## src/rtl/dmem_lane_ctrl.sv

```systemverilog
// Word-organised data memory with a valid/ready byte-addressed request port, lane stores,
// extended loads, error reporting and an optional post-reset zero-clear sweep.
module dmem_lane_ctrl #(
  parameter int unsigned DEPTH          = 32,
  parameter int unsigned ADDR_W         = 11,
  parameter bit          CLEAR_ON_RESET = 1'b1
) (
  input  logic              clk,
  input  logic              rst_n,
  input  logic              req_valid,
  output logic              req_ready,
  input  logic              req_we,
  input  logic [1:0]        req_size,
  input  logic              req_signed,
  input  logic [ADDR_W-1:0] req_addr,
  input  logic [31:0]       req_wdata,
  output logic              resp_valid,
  output logic [31:0]       resp_rdata,
  output logic              resp_err
);

  localparam int unsigned IdxW = $clog2(DEPTH);

  typedef enum logic [0:0] {StClear, StReady} state_e;

  state_e            state_q;
  logic [IdxW-1:0]   cnt_q;
  logic [31:0]       mem [DEPTH];

  logic [IdxW-1:0]   idx;
  logic              range_err;
  logic              req_err;
  logic              accept;
  logic [3:0]        be;
  logic [31:0]       wdata_lane;
  logic [31:0]       rd_word;
  logic [31:0]       rd_shift;
  logic [15:0]       rd_half;
  logic [31:0]       load_data;

  assign idx       = req_addr[IdxW+1:2];
  assign req_ready = (state_q == StReady);
  assign accept    = req_valid && req_ready;

  // Address bits above the word index only exist when ADDR_W leaves headroom.
  if (ADDR_W > IdxW + 2) begin : g_range
    assign range_err = |req_addr[ADDR_W-1:IdxW+2];
  end else begin : g_no_range
    assign range_err = 1'b0;
  end

  always_comb begin
    req_err = range_err;
    unique case (req_size)
      2'b00:   req_err = req_err || (req_addr[1:0] != 2'b00);
      2'b01:   req_err = req_err || req_addr[0];
      2'b10:   req_err = req_err;
      default: req_err = 1'b1;
    endcase
  end

  always_comb begin
    be         = 4'b0000;
    wdata_lane = req_wdata;
    unique case (req_size)
      2'b00: be = 4'b1111;
      2'b01: begin
        be         = req_addr[1] ? 4'b1100 : 4'b0011;
        wdata_lane = {2{req_wdata[15:0]}};
      end
      2'b10: begin
        be         = 4'b0001 << req_addr[1:0];
        wdata_lane = {4{req_wdata[7:0]}};
      end
      default: be = 4'b0000;
    endcase
  end

  always_comb begin
    rd_word   = mem[idx];
    rd_shift  = rd_word >> {req_addr[1:0], 3'b000};
    rd_half   = req_addr[1] ? rd_word[31:16] : rd_word[15:0];
    load_data = rd_word;
    unique case (req_size)
      2'b01:   load_data = req_signed ? {{16{rd_half[15]}}, rd_half} : {16'h0000, rd_half};
      2'b10:   load_data = req_signed ? {{24{rd_shift[7]}}, rd_shift[7:0]}
                                      : {24'h000000, rd_shift[7:0]};
      default: load_data = rd_word;
    endcase
  end

  // Storage has no reset so contents survive reset when the clear sweep is disabled.
  always_ff @(posedge clk) begin
    if (state_q == StClear) begin
      mem[cnt_q] <= '0;
    end else if (accept && req_we && !req_err) begin
      for (int b = 0; b < 4; b++) begin
        if (be[b]) mem[idx][8*b +: 8] <= wdata_lane[8*b +: 8];
      end
    end
  end

  always_ff @(posedge clk or negedge rst_n) begin
    if (!rst_n) begin
      state_q    <= CLEAR_ON_RESET ? StClear : StReady;
      cnt_q      <= '0;
      resp_valid <= 1'b0;
      resp_rdata <= '0;
      resp_err   <= 1'b0;
    end else begin
      resp_valid <= accept;
      if (accept) begin
        resp_err   <= req_err;
        resp_rdata <= (req_err || req_we) ? 32'h0 : load_data;
      end
      case (state_q)
        StClear: begin
          cnt_q <= cnt_q + IdxW'(1);
          if (cnt_q == IdxW'(DEPTH - 1)) state_q <= StReady;
        end
        default: state_q <= StReady;
      endcase
    end
  end

endmodule

```

## config.mk

```make
export PLATFORM = asap7
export DESIGN_NAME = dmem_lane_ctrl
export DESIGN_NICKNAME = d
export VERILOG_FILES = /design/src/rtl/dmem_lane_ctrl.sv
export SDC_FILE = /design/constraint.sdc
export NUM_CORES = 1
export LEC_CHECK = 0
export BUFFER_PORTS_ARGS = -buffer_cell BUFx2_ASAP7_75t_R
export CAP_MARGIN = 20
export CORE_ASPECT_RATIO = 1.25
export CORE_MARGIN = 0.5
export CORE_UTILIZATION = 40
export CORNER = WC
export DETAILED_ROUTE_END_ITERATION = 16
export SLEW_MARGIN = 30
export SYNTH_ARGS = -nofsm -noshare
export SYNTH_HDL_FRONTEND = slang
export SYNTH_SLANG_ARGS = --single-unit
```

## constraint.sdc

```tcl
# times in ps, capacitances in fF
create_clock -name clk -period 739 [get_ports clk]
set_input_delay 36.95 -clock clk [delete_from_list [all_inputs] [get_ports clk]]
set_output_delay 36.95 -clock clk [all_outputs]
set_load 3 [all_outputs]
```

* Yosys cells after proc, flatten, opt, wreduce, memory -nomap -nowiden
Memories as Yosys holds them, arrays and structs flattened. Cells that the tools add are included.
Storage, ports and cells: bits in writable memories 1024, register bits after elaboration 40, memories kept 1, input port bits 50
Memory list:
- mem | depth 32, bits a word 32, read ports 1, clocked after Yosys merged registers in 0, wr ports 1, RTL line 28 | logic [31:0] mem [DEPTH];
Cells by class: mux-type cells 31, reduce and logical (&&, ||, !) cells 11, shift operators 2, eq/ne operators 3, $add $sub $neg 1
Operator list (number):
- 2-to-1 mux 32 bit | 4
- case mux 32 bit (2 select lines) | 2
- OR reduction 32 bit | 1
- >> shifter 32 x 5 -> 8 bit | 1
- 2-to-1 mux 1 bit | 19
- 2-to-1 mux 16 bit | 1
- case mux 4 bit (3 select lines) | 1
- 2-to-1 mux 4 bit | 2
- adder 5 x 1 -> 5 bit (second input constant) | 1
- equality test 5 bit (second input constant) | 1
- 2-to-1 mux 5 bit | 1
- OR reduction 4 bit | 1
- << shifter 1 x 2 -> 4 bit (first input constant) | 1
- logical AND 1 bit | 3
- logical OR 1 bit | 3
- case mux 1 bit (3 select lines) | 1
- equality test 2 x 1 -> 1 bit (second input constant) | 1
- equality test 2 bit (second input constant) | 1
- zero test 2 bit | 1
- nonzero test 2 bit | 1
- zero test 1 bit | 1

* Longest topological paths before layout
Gate-level depths: netlist of run 1.
depth after elaboration 10, mapped depth 13, depth with buffers taken out 8

* Worst setup path before layout of run 1
Ideal clock, no wire load.
path kind flip-flop to flip-flop, start point reg state_q (netlist: req_ready), end point mem mem[10][29], stages on the path, launching flop included 11, setup time 28.4 ps, slack 87.8 ps, arrival 622.9 ps, period minus slack after synthesis 651.2 ps, buffers on the path 3, cells stage by stage DFFASRHQNx1 > BUFx3 > OR3x1 > AOI211x1 > BUFx6f > AOI21x1 > AOI21x1 > NAND2x2 > BUFx6f > NAND2x1 > OA21x2
On the way: cells in the longest elaborated chain, start to end 8
RTL lines:
- from (decl) | RTL line 26 | state_e state_q;
- from (signal assigned) | RTL line 105 | state_q <= CLEAR_ON_RESET ? StClear : StReady;
- from (signal assigned) | RTL line 119 | if (cnt_q == IdxW'(DEPTH - 1)) state_q <= StReady;
- from (signal assigned) | RTL line 121 | default: state_q <= StReady;
- logical AND 1 bit | RTL line 43 | assign accept = req_valid && req_ready;
- logical AND 1 bit (2 in series) | RTL line 96 | end else if (accept && req_we && !req_err) begin
- 2-to-1 mux 1 bit | RTL line 96
- 2-to-1 mux 1 bit | RTL line 94 | if (state_q == StClear) begin
- 2-to-1 mux 1 bit (not written as such) | RTL line 98 | if (be[b]) mem[idx][8*b +: 8] <= wdata_lane[8*b +: 8];
- OR reduction 32 bit (no source line)
- 2-to-1 mux 32 bit (no source line) (tied with other cells)
- to (decl) | RTL line 28
Parallel ways exist; a longest one is shown, timed or not.

* Worst setup path in the final report of run 1
start point reg state_q (netlist: req_ready), end point mem mem[6][13]
Same word-level chain as after synthesis.

==> results of run 1 <==
[layer usage]
| metal | vias to the layer above | GRT usage | part of all wire |
|---|---|---|---|
| M1 | 20056 | - | - |
| M2 | 30600 | 0.275 | 0.39 |
| M3 | 2925 | 0.239 | 0.50 |
| M4 | 180 | 0.0201 | 0.092 |
| M5 | 0 | 0.0147 | 0.016 |
| M6 | 0 | 0 | 0 |
| M7 | - | 0 | 0 |
[report_power, final]
| group | switching (µW) | internal [µW] |
|---|---|---|
| Sequential | 0.176 | 1320 |
| Clock | 481 | 705 |
| Combinational | 104 | 79.5 |
[timing repair]
action	CTS	global route
hold buffers	11	1
setup buffers	0	0
hold endpoints to repair	49	7
[layout by cell type (no fill, tap or decap), types with 9 or more instances in the layout]
cell / synthesis / routed
OAI21x1: 132 / 132
OR4x1: 20 / 20
BUFx24: 0 / 55
BUFx5: 0 / 14
OA33x2: 10 / 10
BUFx10: 0 / 29
AOI21x1: 21 / 21
AND2x2: 92 / 92
AND3x1: 408 / 408
OR3x1: 214 / 214
AO221x1: 11 / 11
OA21x2: 592 / 592
BUFx4f: 2 / 17
INVx3: 0 / 10
OR2x2: 21 / 21
AO33x2: 45 / 45
AO21x1: 480 / 477
BUFx3: 33 / 60
BUFx2: 509 / 208
NAND2x1: 1315 / 1315
OA211x2: 433 / 433
AO32x1: 41 / 41
BUFx16f: 0 / 9
DFFHQNx1: 1024 / 1024
BUFx6f: 5 / 79
TIEHIx1: 1 / 40
DFFASRHQNx1: 40 / 40
INVx1: 500 / 498
NOR2x1: 38 / 38
[flip-flops by register name, indices dropped and copies added (netlist names)]
signal      cells
resp_valid      1
resp_err        1
req_ready       1
resp_rdata     32
mem          1024
cnt_q           5
[worst min-delay path, delay by kind of cell]
family	cells	cell delay, ps
AO/OA/AOI/OAI	2	70
AND/OR/NAND/NOR	1	39
buffers and inverters	1	26
[cell usage after synthesis, drive strengths merged, types with 38 or more instances]
| library cell | count |
|---|---|
| OAI21 | 132 |
| OR3 | 214 |
| BUF | 550 |
| DFFASRHQN | 40 |
| OA211 | 433 |
| AND3 | 408 |
| AO33 | 45 |
| OA21 | 592 |
| DFFHQN | 1024 |
| NAND2 | 1321 |
| NOR2 | 38 |
| AO32 | 41 |
| AO21 | 480 |
| INV | 501 |
| AND2 | 92 |
[cell families (layout without fill, tap and decap cells)]
| family | Yosys count | in the layout | share of synthesized area |
|---|---|---|---|
| xor gates and xnor gates | 3 | 3 | 0.000640 |
| AOI/OAI and AO/OA | 1777 | 1777 | 0.249 |
| buffers and inverters | 1051 | 991 | 0.0840 |
| other | 1 | 40 | 0.0000582 |
| and+or+nand+nor | 2124 | 2124 | 0.249 |
| DFF | 1064 | 1064 | 0.418 |
[final cells by class]
type | count | share of cell area
Tap cell | 448 | 0.0164
Multi-Input combinational cell | 3904 | 0.471
Timing Repair Buffer | 385 | 0.0493
Tie cell | 40 | 0.00220
Inverter | 501 | 0.0277
Sequential cell | 1064 | 0.394
Clock buffer | 88 | 0.0371
Clock inverter | 17 | 0.00194
[through the flow]
step	hold WS [ps]	utilization
final	21.2	0.425
after global routing	12.1	0.425
after CTS	0.177	0.423
after detailed placement	44.4	0.406
after global placement	43.5	0.402
after floorplan	8.70	-
[worst min path at each step]
stage / from / end / slack (ps)
after floorplan: rst_n / cnt_q[0] / 9
after global placement: rst_n / resp_rdata[3] / 44
after detailed placement: rst_n / resp_rdata[3] / 44
after CTS: req_addr[1] / resp_err / 0.2
after global routing: req_wdata[12] / mem[18][12] / 12
final: req_wdata[12] / mem[18][12] / 21
==> results.txt, run 1 <==
Outcome = complete, no violations
Initial cell density of the core = 0.402
GPL Wtd Cong = 0.581
Final Slew Violations = 0
CTS root buffer = BUFx16f
Post-Layout Cell Count = 6447
Final Skew = 15.1 ps
FFs w/ async S/R, synth = 0.0376
CP Max Fanout = 45
DR vias = 53.8k
RSZ-0062 raised after global routing = no
Register Area = 314 µm²
CP Data Arrival Time = 789 ps
Die height = 49.5 µm
Placed instance count = 6310
I/O Pins = 85
R2R depth = 10
Post-Syn Instances = 6020
LEAKAGE = 11.1 µW
Total wire length = 19200 µm
Fraction of layout cells with a size suffix above 1 = 0.284
Hold Path Class = in -> reg
Pin count of the biggest net entering global routing = 74
Design Area, Final = 795 µm²
Final setup fails = 0
Final period utilization = 0.929
Max Cap Viol = 0
Clock transition at the registers of the reported paths = 23 ps
Synth Flop Type = DFFHQNx1
Final net count = 6002
Required time worst endpoint = 841 ps
Startpoint Class = flop
Worst slew pin tran = 226 ps
CP endpoint = mem[6][13]
CP delay by family, top = buffers and inverters
Sequential element share of the synthesized area = 0.418
CP peak stage delay = 99 ps
Area Overhead vs Synth = 5.86%
Kind of critical path = reg -> reg
Synth Register Bits = 1064
M2 wire length = 7530 µm
Crit path buffers/inverters = 3
Final setup TNS = 0 ps
M4 WL = 1760 µm
Peak VDD IR = 2270 µV
Post-synth top area share = 0.397
Cell taking the most area after synthesis = DFFHQNx1
Reg2reg setup slack = 53 ps
Clk Latency, worst-skew pair = 136 ps
Number of iterations in the first detailed-routing pass = 7
Die width = 39.8 µm
Die ar. = 1970 µm²
Crit end category = flop
Total power = 2700 µW
Per-cell routed wire length = 2.97 µm
Dpl cell area = 760 µm²
# port buffers = 84
WHS Path Cells = 4
Core Footprint = 1870 µm²
RR Endpoint = mem[6][13]
Post-detail-place hpwl = 12900 µm
Worst-path cell chain = OR3x1 -> AOI211x1 -> BUFx6f -> AND2x2 -> AO21x2 -> BUFx2 -> AND3x1 -> BUFx3 -> NAND2x1 -> OAI21x1
Crit path depth = 10
M3 Routed Length = 9550 µm
CP max stage cell = DFFASRHQNx1
Final hold violation count = 0
Slew HR = 0.294
GRT Overall Usage = 0.113
Synth Area per Inst = 0.125 µm²
Fmax achieved = 1460 MHz
CTS resizes = 0
PwrDens = 3400 nW/µm²
Vias in the first global route = 45.2k
DRC Markers = 0
Worst Slack Setup Final = 52.5 ps
Final ANT Viol Nets = 0
Reg2reg start = req_ready
Row count = 179
Drt initial violations = 1502
First-pass GRT wire length = 27700 µm
Diodes inserted = 0
DP Worst Slack = 28.8 ps
Multi-input logic area = 374 µm²
H-tree depth = 2
Netlist Area Pre-Place = 751 µm²
Final min period = 686 ps
Synth Warn # = 1
# fillers = 9085
Top cells by area, synth = DFFHQNx1 (40%), NAND2x1 (15%), OA21x2 (8.0%), OA211x2 (6.7%), AO21x1 (5.6%)
CTS tree = built
Total CTS buffers = 56
Grt total ovfl = 0
Netlist cell types = 39
Routed vias/inst = 8.34
CTS Buffer Depth = 3
Critical path origin = req_ready
Clock Sink Count = 1064
No activity file was read; power rests on OpenSTA's default activity.
==> run 2: changes to the inputs <==
- RECOVER_POWER: unset -> 50
==> run 2 against run 1 <==
Against the previous run:
- register-to-register slack got worse by 16 ps
- clock-buffer cell count did not move
- critical path depth up 1
- sequential power about the same
- clock skew decreased by 0.42 ps
- sequential share of layout area up 0.074 points
- hold slack got worse by 1.8 ps
- wire length barely moved
- total power about the same
- core utilization down 0.079 points
- critical endpoint is now resp_rdata[2]
- largest power group unchanged
- highest routed layer unchanged
==> results.txt, run 2 (synthesized netlist as in run 1, its figures left out) <==
Fraction of layout cells with a size suffix above 1 = 0.283
M3 GRT Util = 0.239
CTS Buffer Depth = 3
Peak VDD IR = 2260 µV
PwrDens = 3400 nW/µm²
Worst-path cell chain = BUFx2 -> INVx4 -> BUFx2 -> BUFx3 -> OA211x2 -> OR3x1 -> AND3x1 -> OR3x1 -> AO32x1 -> AO221x1 -> AO32x1
RR Endpoint = mem[30][5]
H-tree depth = 2
DRC Markers = 0
R2R depth = 8
Most frequent cells in the layout = NAND2x1 (1321), DFFHQNx1 (1024), OA21x2 (592), INVx1 (498), AO21x1 (477)
Slew HR = 0.152
CP peak stage delay = 108 ps
Total CTS buffers = 56
Grt M2 use = 0.275
Hold buffers post-CTS = 11
Per-cell routed wire length = 2.97 µm
GPL Wtd Cong = 0.581
Row count = 179
Top Registers = mem (1024), resp_rdata (32), cnt_q (5)
Number of iterations in the first detailed-routing pass = 4
CTS tree = built
Design Area, Final = 794 µm²
Clk Latency, worst-skew pair = 136 ps
DR vias = 53.6k
Hold_sp = req_wdata[12]
Grt M4 use = 0.0201
Die ar. = 1970 µm²
Register Area = 314 µm²
Fmax achieved = 1380 MHz
Clock Sink Count = 1064
Core Footprint = 1870 µm²
CTS root buffer = BUFx16f
Area Overhead vs Synth = 5.66%
Worst slew pin tran = 271 ps
CP max stage cell = BUFx2
Startpoint Class = primary input
Final Util = 0.424
CP Data Arrival Time = 839 ps
Outcome = complete, no violations
Required time worst endpoint = 855 ps
Kind of critical path = in -> reg
Postcts setup bufs = 0
Clock transition at the registers of the reported paths = 23 ps
GRT Overall Usage = 0.113
Reg2reg setup slack = 37 ps
Hold Path Class = in -> reg
Final Slew Violations = 0
Routed vias/inst = 8.31
Drt initial violations = 1461
CP delay by family, top = buffers and inverters
Total power = 2700 µW
RSZ-0062 raised after global routing = no
Initial cell density of the core = 0.402
Final setup fails = 0
Reg2reg start = req_ready
Final setup TNS = 0 ps
Grt total ovfl = 0
Max Cap Viol = 0
Final period utilization = 0.978
Crit end category = flop
Final net count = 6002
CP Max Fanout = 38
Layer with the highest usage = M2
Diodes inserted = 0
Worst Hold End = mem[18][12]
I/O Pins = 85
First-pass GRT wire length = 27700 µm
CTS resizes = 0
Final min period = 723 ps
Final ANT Viol Nets = 0
Die width = 39.8 µm
Vias in the first global route = 45.2k
Multi-input logic area = 374 µm²
LEAKAGE = 11.1 µW
Post-detail-place hpwl = 12900 µm
Pin count of the biggest net entering global routing = 74
Dpl cell area = 760 µm²
# port buffers = 84
# fillers = 9111
Final Skew = 14.6 ps
Largest register FFs = 1024
Final hold violation count = 0
Total wire length = 19200 µm
Commonest non-fill, non-tap cell in the layout = NAND2x1
Crit path buffers/inverters = 4
WHS Path Cells = 4
Die height = 49.5 µm
Largest Register = mem
run 2: changes by cell type in the layout (fill, tap and decap cells not counted):
cell	previous run	this run
OR4x1	20	23
BUFx5	14	13
BUFx3	60	33
BUFx4f	17	16
OR4x2	4	1
BUFx6f	79	72
BUFx2	208	245
BUFx8	2	1
NAND2x1	1315	1321
NAND2x2	6	0
run 2: power breakdown:
group	total [µW]	internal (µW)	switching (µW)
clock network	1190	705	481
registers	1320	1320	0.176
logic	191	79.3	104
run 2: worst max-delay path by stage:
stage / from / endpoint / slack, ps / cells after the start
floorplan: req_ready / mem[10][29] / 88 / 10
finish: req_addr[2] / resp_rdata[2] / 16 / 11
global route: req_addr[2] / resp_rdata[2] / 15 / 11
CTS: req_ready / mem[19][27] / 58 / 8
global placement: req_addr[8] / mem[19][26] / 35 / 10
detailed placement: req_addr[8] / mem[19][25] / 29 / 10
run 2: through the flow:
step | hold WS (ps) | worst slack [ps] | instances
global route | 11.8 | 14.9 | 6447
global placement | 43.5 | 34.8 | 6262
floorplan | 8.70 | 87.8 | 6059
detailed placement | 44.4 | 28.8 | 6310
CTS | 0.177 | 58.0 | 6426
finish | 19.5 | 16.2 | 6447
run 2: final cells by class:
cell class | instances | area share
multi-input cells | 3904 | 0.471
flip-flops and latches | 1064 | 0.395
repair buffers | 385 | 0.0480
clock buffers | 88 | 0.0372
inverters | 501 | 0.0278
well taps | 448 | 0.0165
tie cells | 40 | 0.00220
clock inverters | 17 | 0.00195
run 2: layer usage:
metal,vias up,wire length [µm]
M5,0,312
M6,0,0
M3,2888,9580
M2,30461,7560
M4,185,1720
M1,20056,-
M7,-,0
run 2: worst register-to-register path: stages (launching register included):
cell         delay [ps]
DFFASRHQNx1          99
OR3x1                68
AOI211x1             34
BUFx6f               59
NAND2x1              41
OA211x2              67
BUFx3                78
NAND2x1             163
OA21x2               65
==> run 3: changes to the inputs <==
- BUFFER_PORTS_ARGS: -buffer_cell BUFx2_ASAP7_75t_R -> -buffer_cell BUFx4_ASAP7_75t_R
==> run 3 against run 2 <==
Against the previous run:
- largest power group unchanged
- non-clock buffer count increased by 16
- clock-buffer cell count is the same
- worst setup slack got worse by 2.4 ps
- combinational power increased by 3%
- highest routed layer is now M7
- first-iteration DRC count shrank 15%
- final cell count grew 0.26%
- the run now ends with slew limit unresolved
==> results.txt, run 3 (synthesized netlist as in run 1, its figures left out) <==
R2R depth = 12
M3 Routed Length = 9710 µm
Diodes inserted = 0
# port buffers = 84
Reg2reg start = req_ready
CTS tree = built
Worst slew pin tran = 335 ps
Kind of critical path = reg -> reg
Design Area, Final = 801 µm²
Critical path origin = req_ready
RR Endpoint = mem[15][1]
Hold Path Class = in -> reg
Final Skew = 15.0 ps
Final min period = 725 ps
Die height = 49.5 µm
Final ANT Viol Nets = 0
Failing checks = slew limit
LEAKAGE = 11.2 µW
Worst Hold End = mem[24][7]
CTS Buffer Depth = 3
Core Footprint = 1870 µm²
Clock transition at the registers of the reported paths = 23 ps
I/O Pins = 85
M2 wire length = 7480 µm
Peak VDD IR = 2770 µV
Total CTS buffers = 56
Fraction of layout cells with a size suffix above 1 = 0.285
DRC Markers = 0
GRT Overall Usage = 0.114
RSZ-0062 raised after global routing = no
Final net count = 6018
WHS Path Cells = 3
Clock Sink Count = 1064
Post-Layout Cell Count = 6464
Crit end category = flop
Max Cap Viol = 0
DR vias = 53.8k
PwrDens = 3460 nW/µm²
Number of iterations in the first detailed-routing pass = 4
GPL Wtd Cong = 0.577
CP Data Arrival Time = 829 ps
Initial cell density of the core = 0.402
Grt total ovfl = 0
Required time worst endpoint = 843 ps
Outcome = finished, violations left
Most frequent cells in the layout = NAND2x1 (1320), DFFHQNx1 (1024), OA21x2 (592), INVx1 (498), AO21x1 (478)
Final period utilization = 0.981
Row count = 179
Reg2reg setup slack = 14 ps
Fmax achieved = 1380 MHz
Placed instance count = 6305
Startpoint Class = flop
H-tree depth = 2
Final setup fails = 0
Hold_sp = req_wdata[7]
Final Slew Violations = 49
Final hold violation count = 0
Drt initial violations = 1240
Per-cell routed wire length = 2.99 µm
Slew HR = -0.0470
Vias in the first global route = 45.5k
Largest Register = mem
CTS root buffer = BUFx16f
Largest register FFs = 1024
Commonest non-fill, non-tap cell in the layout = NAND2x1
Die width = 39.8 µm
M4 WL = 1750 µm
First-pass GRT wire length = 27800 µm
Total wire length = 19300 µm
Die ar. = 1970 µm²
Routed vias/inst = 8.32
Dpl cell area = 762 µm²
Area Overhead vs Synth = 6.60%
Post-detail-place hpwl = 12900 µm
Pin count of the biggest net entering global routing = 75
Clk Latency, worst-skew pair = 136 ps
CP Max Fanout = 40
Top Registers = mem (1024), resp_rdata (32), cnt_q (5)
==> run 3: power breakdown <==
group / switching, µW / total, µW / internal (µW)
clock network: 487 / 1250 / 763
registers: 0.178 / 1320 / 1320
logic: 105 / 196 / 83.1
total: 592 / 2770 / 2170
==> run 3: metrics by stage <==
stage | setup WS [ps] | TNS [ps] | util | hold WS, ps | power, µW
3_5_place_dp | -15.8 | -69.0 | 0.407 | 76.5 | 1560
3_3_place_gp | 12.5 | 0 | 0.403 | 75.8 | 1560
4_1_cts | 14.3 | 0 | 0.426 | 0.353 | 2780
2_1_floorplan | 87.8 | 0 | - | 8.70 | 1510
5_1_grt | 4.82 | 0 | 0.428 | 3.96 | 2820
6_report | 13.8 | 0 | 0.428 | 16.2 | 2770
==> run 3: repair_timing <==
item	CTS	global route
endpoints found under the hold margin	51	0
setup endpoints to repair	0	10
setup buffers	0	3
hold buffers	10	0
==> run 3: how the worst max path moves through the flow <==
stage	end	slack [ps]	cells after the start
final	mem[15][1]	14	12
after global placement	mem[25][12]	13	11
after global routing	mem[15][4]	5	12
after detailed placement	mem[15][1]	-16	13
after CTS	mem[15][1]	14	11
after floorplan	mem[10][29]	88	10
==> run 3: final cells by class <==
cell class,count,area (µm²)
tie,40,1.75
fill,9145,1070
clock inverter,18,1.84
multi-input combinational,3904,374
clock buffer,88,31.7
tap,448,13.1
timing repair buffer,401,42.7
inverter,501,22.1
sequential,1064,314
==> run 3: worst max-delay path, stage by stage (launching register included) <==
cell and delay (ps):
DFFASRHQNx1 107, OR3x1 69, AOI211x1 25, BUFx2 51
BUFx2 46, AND3x1 38, AO21x1 40, BUFx6f 53
NAND2x1 73, BUFx2 61, BUFx3 42, NAND2x1 19
OA21x2 34
==> run 3: routing by layer <==
metal | global-route usage | vias to the layer above | share of wire
M3 | 0.243 | 2927 | 0.50
M2 | 0.272 | 30487 | 0.39
M5 | 0.0160 | 8 | 0.017
M4 | 0.0205 | 241 | 0.090
M6 | 0.00174 | 6 | 0.0016
M1 | - | 20089 | -
M7 | 0.000786 | - | 0.0010
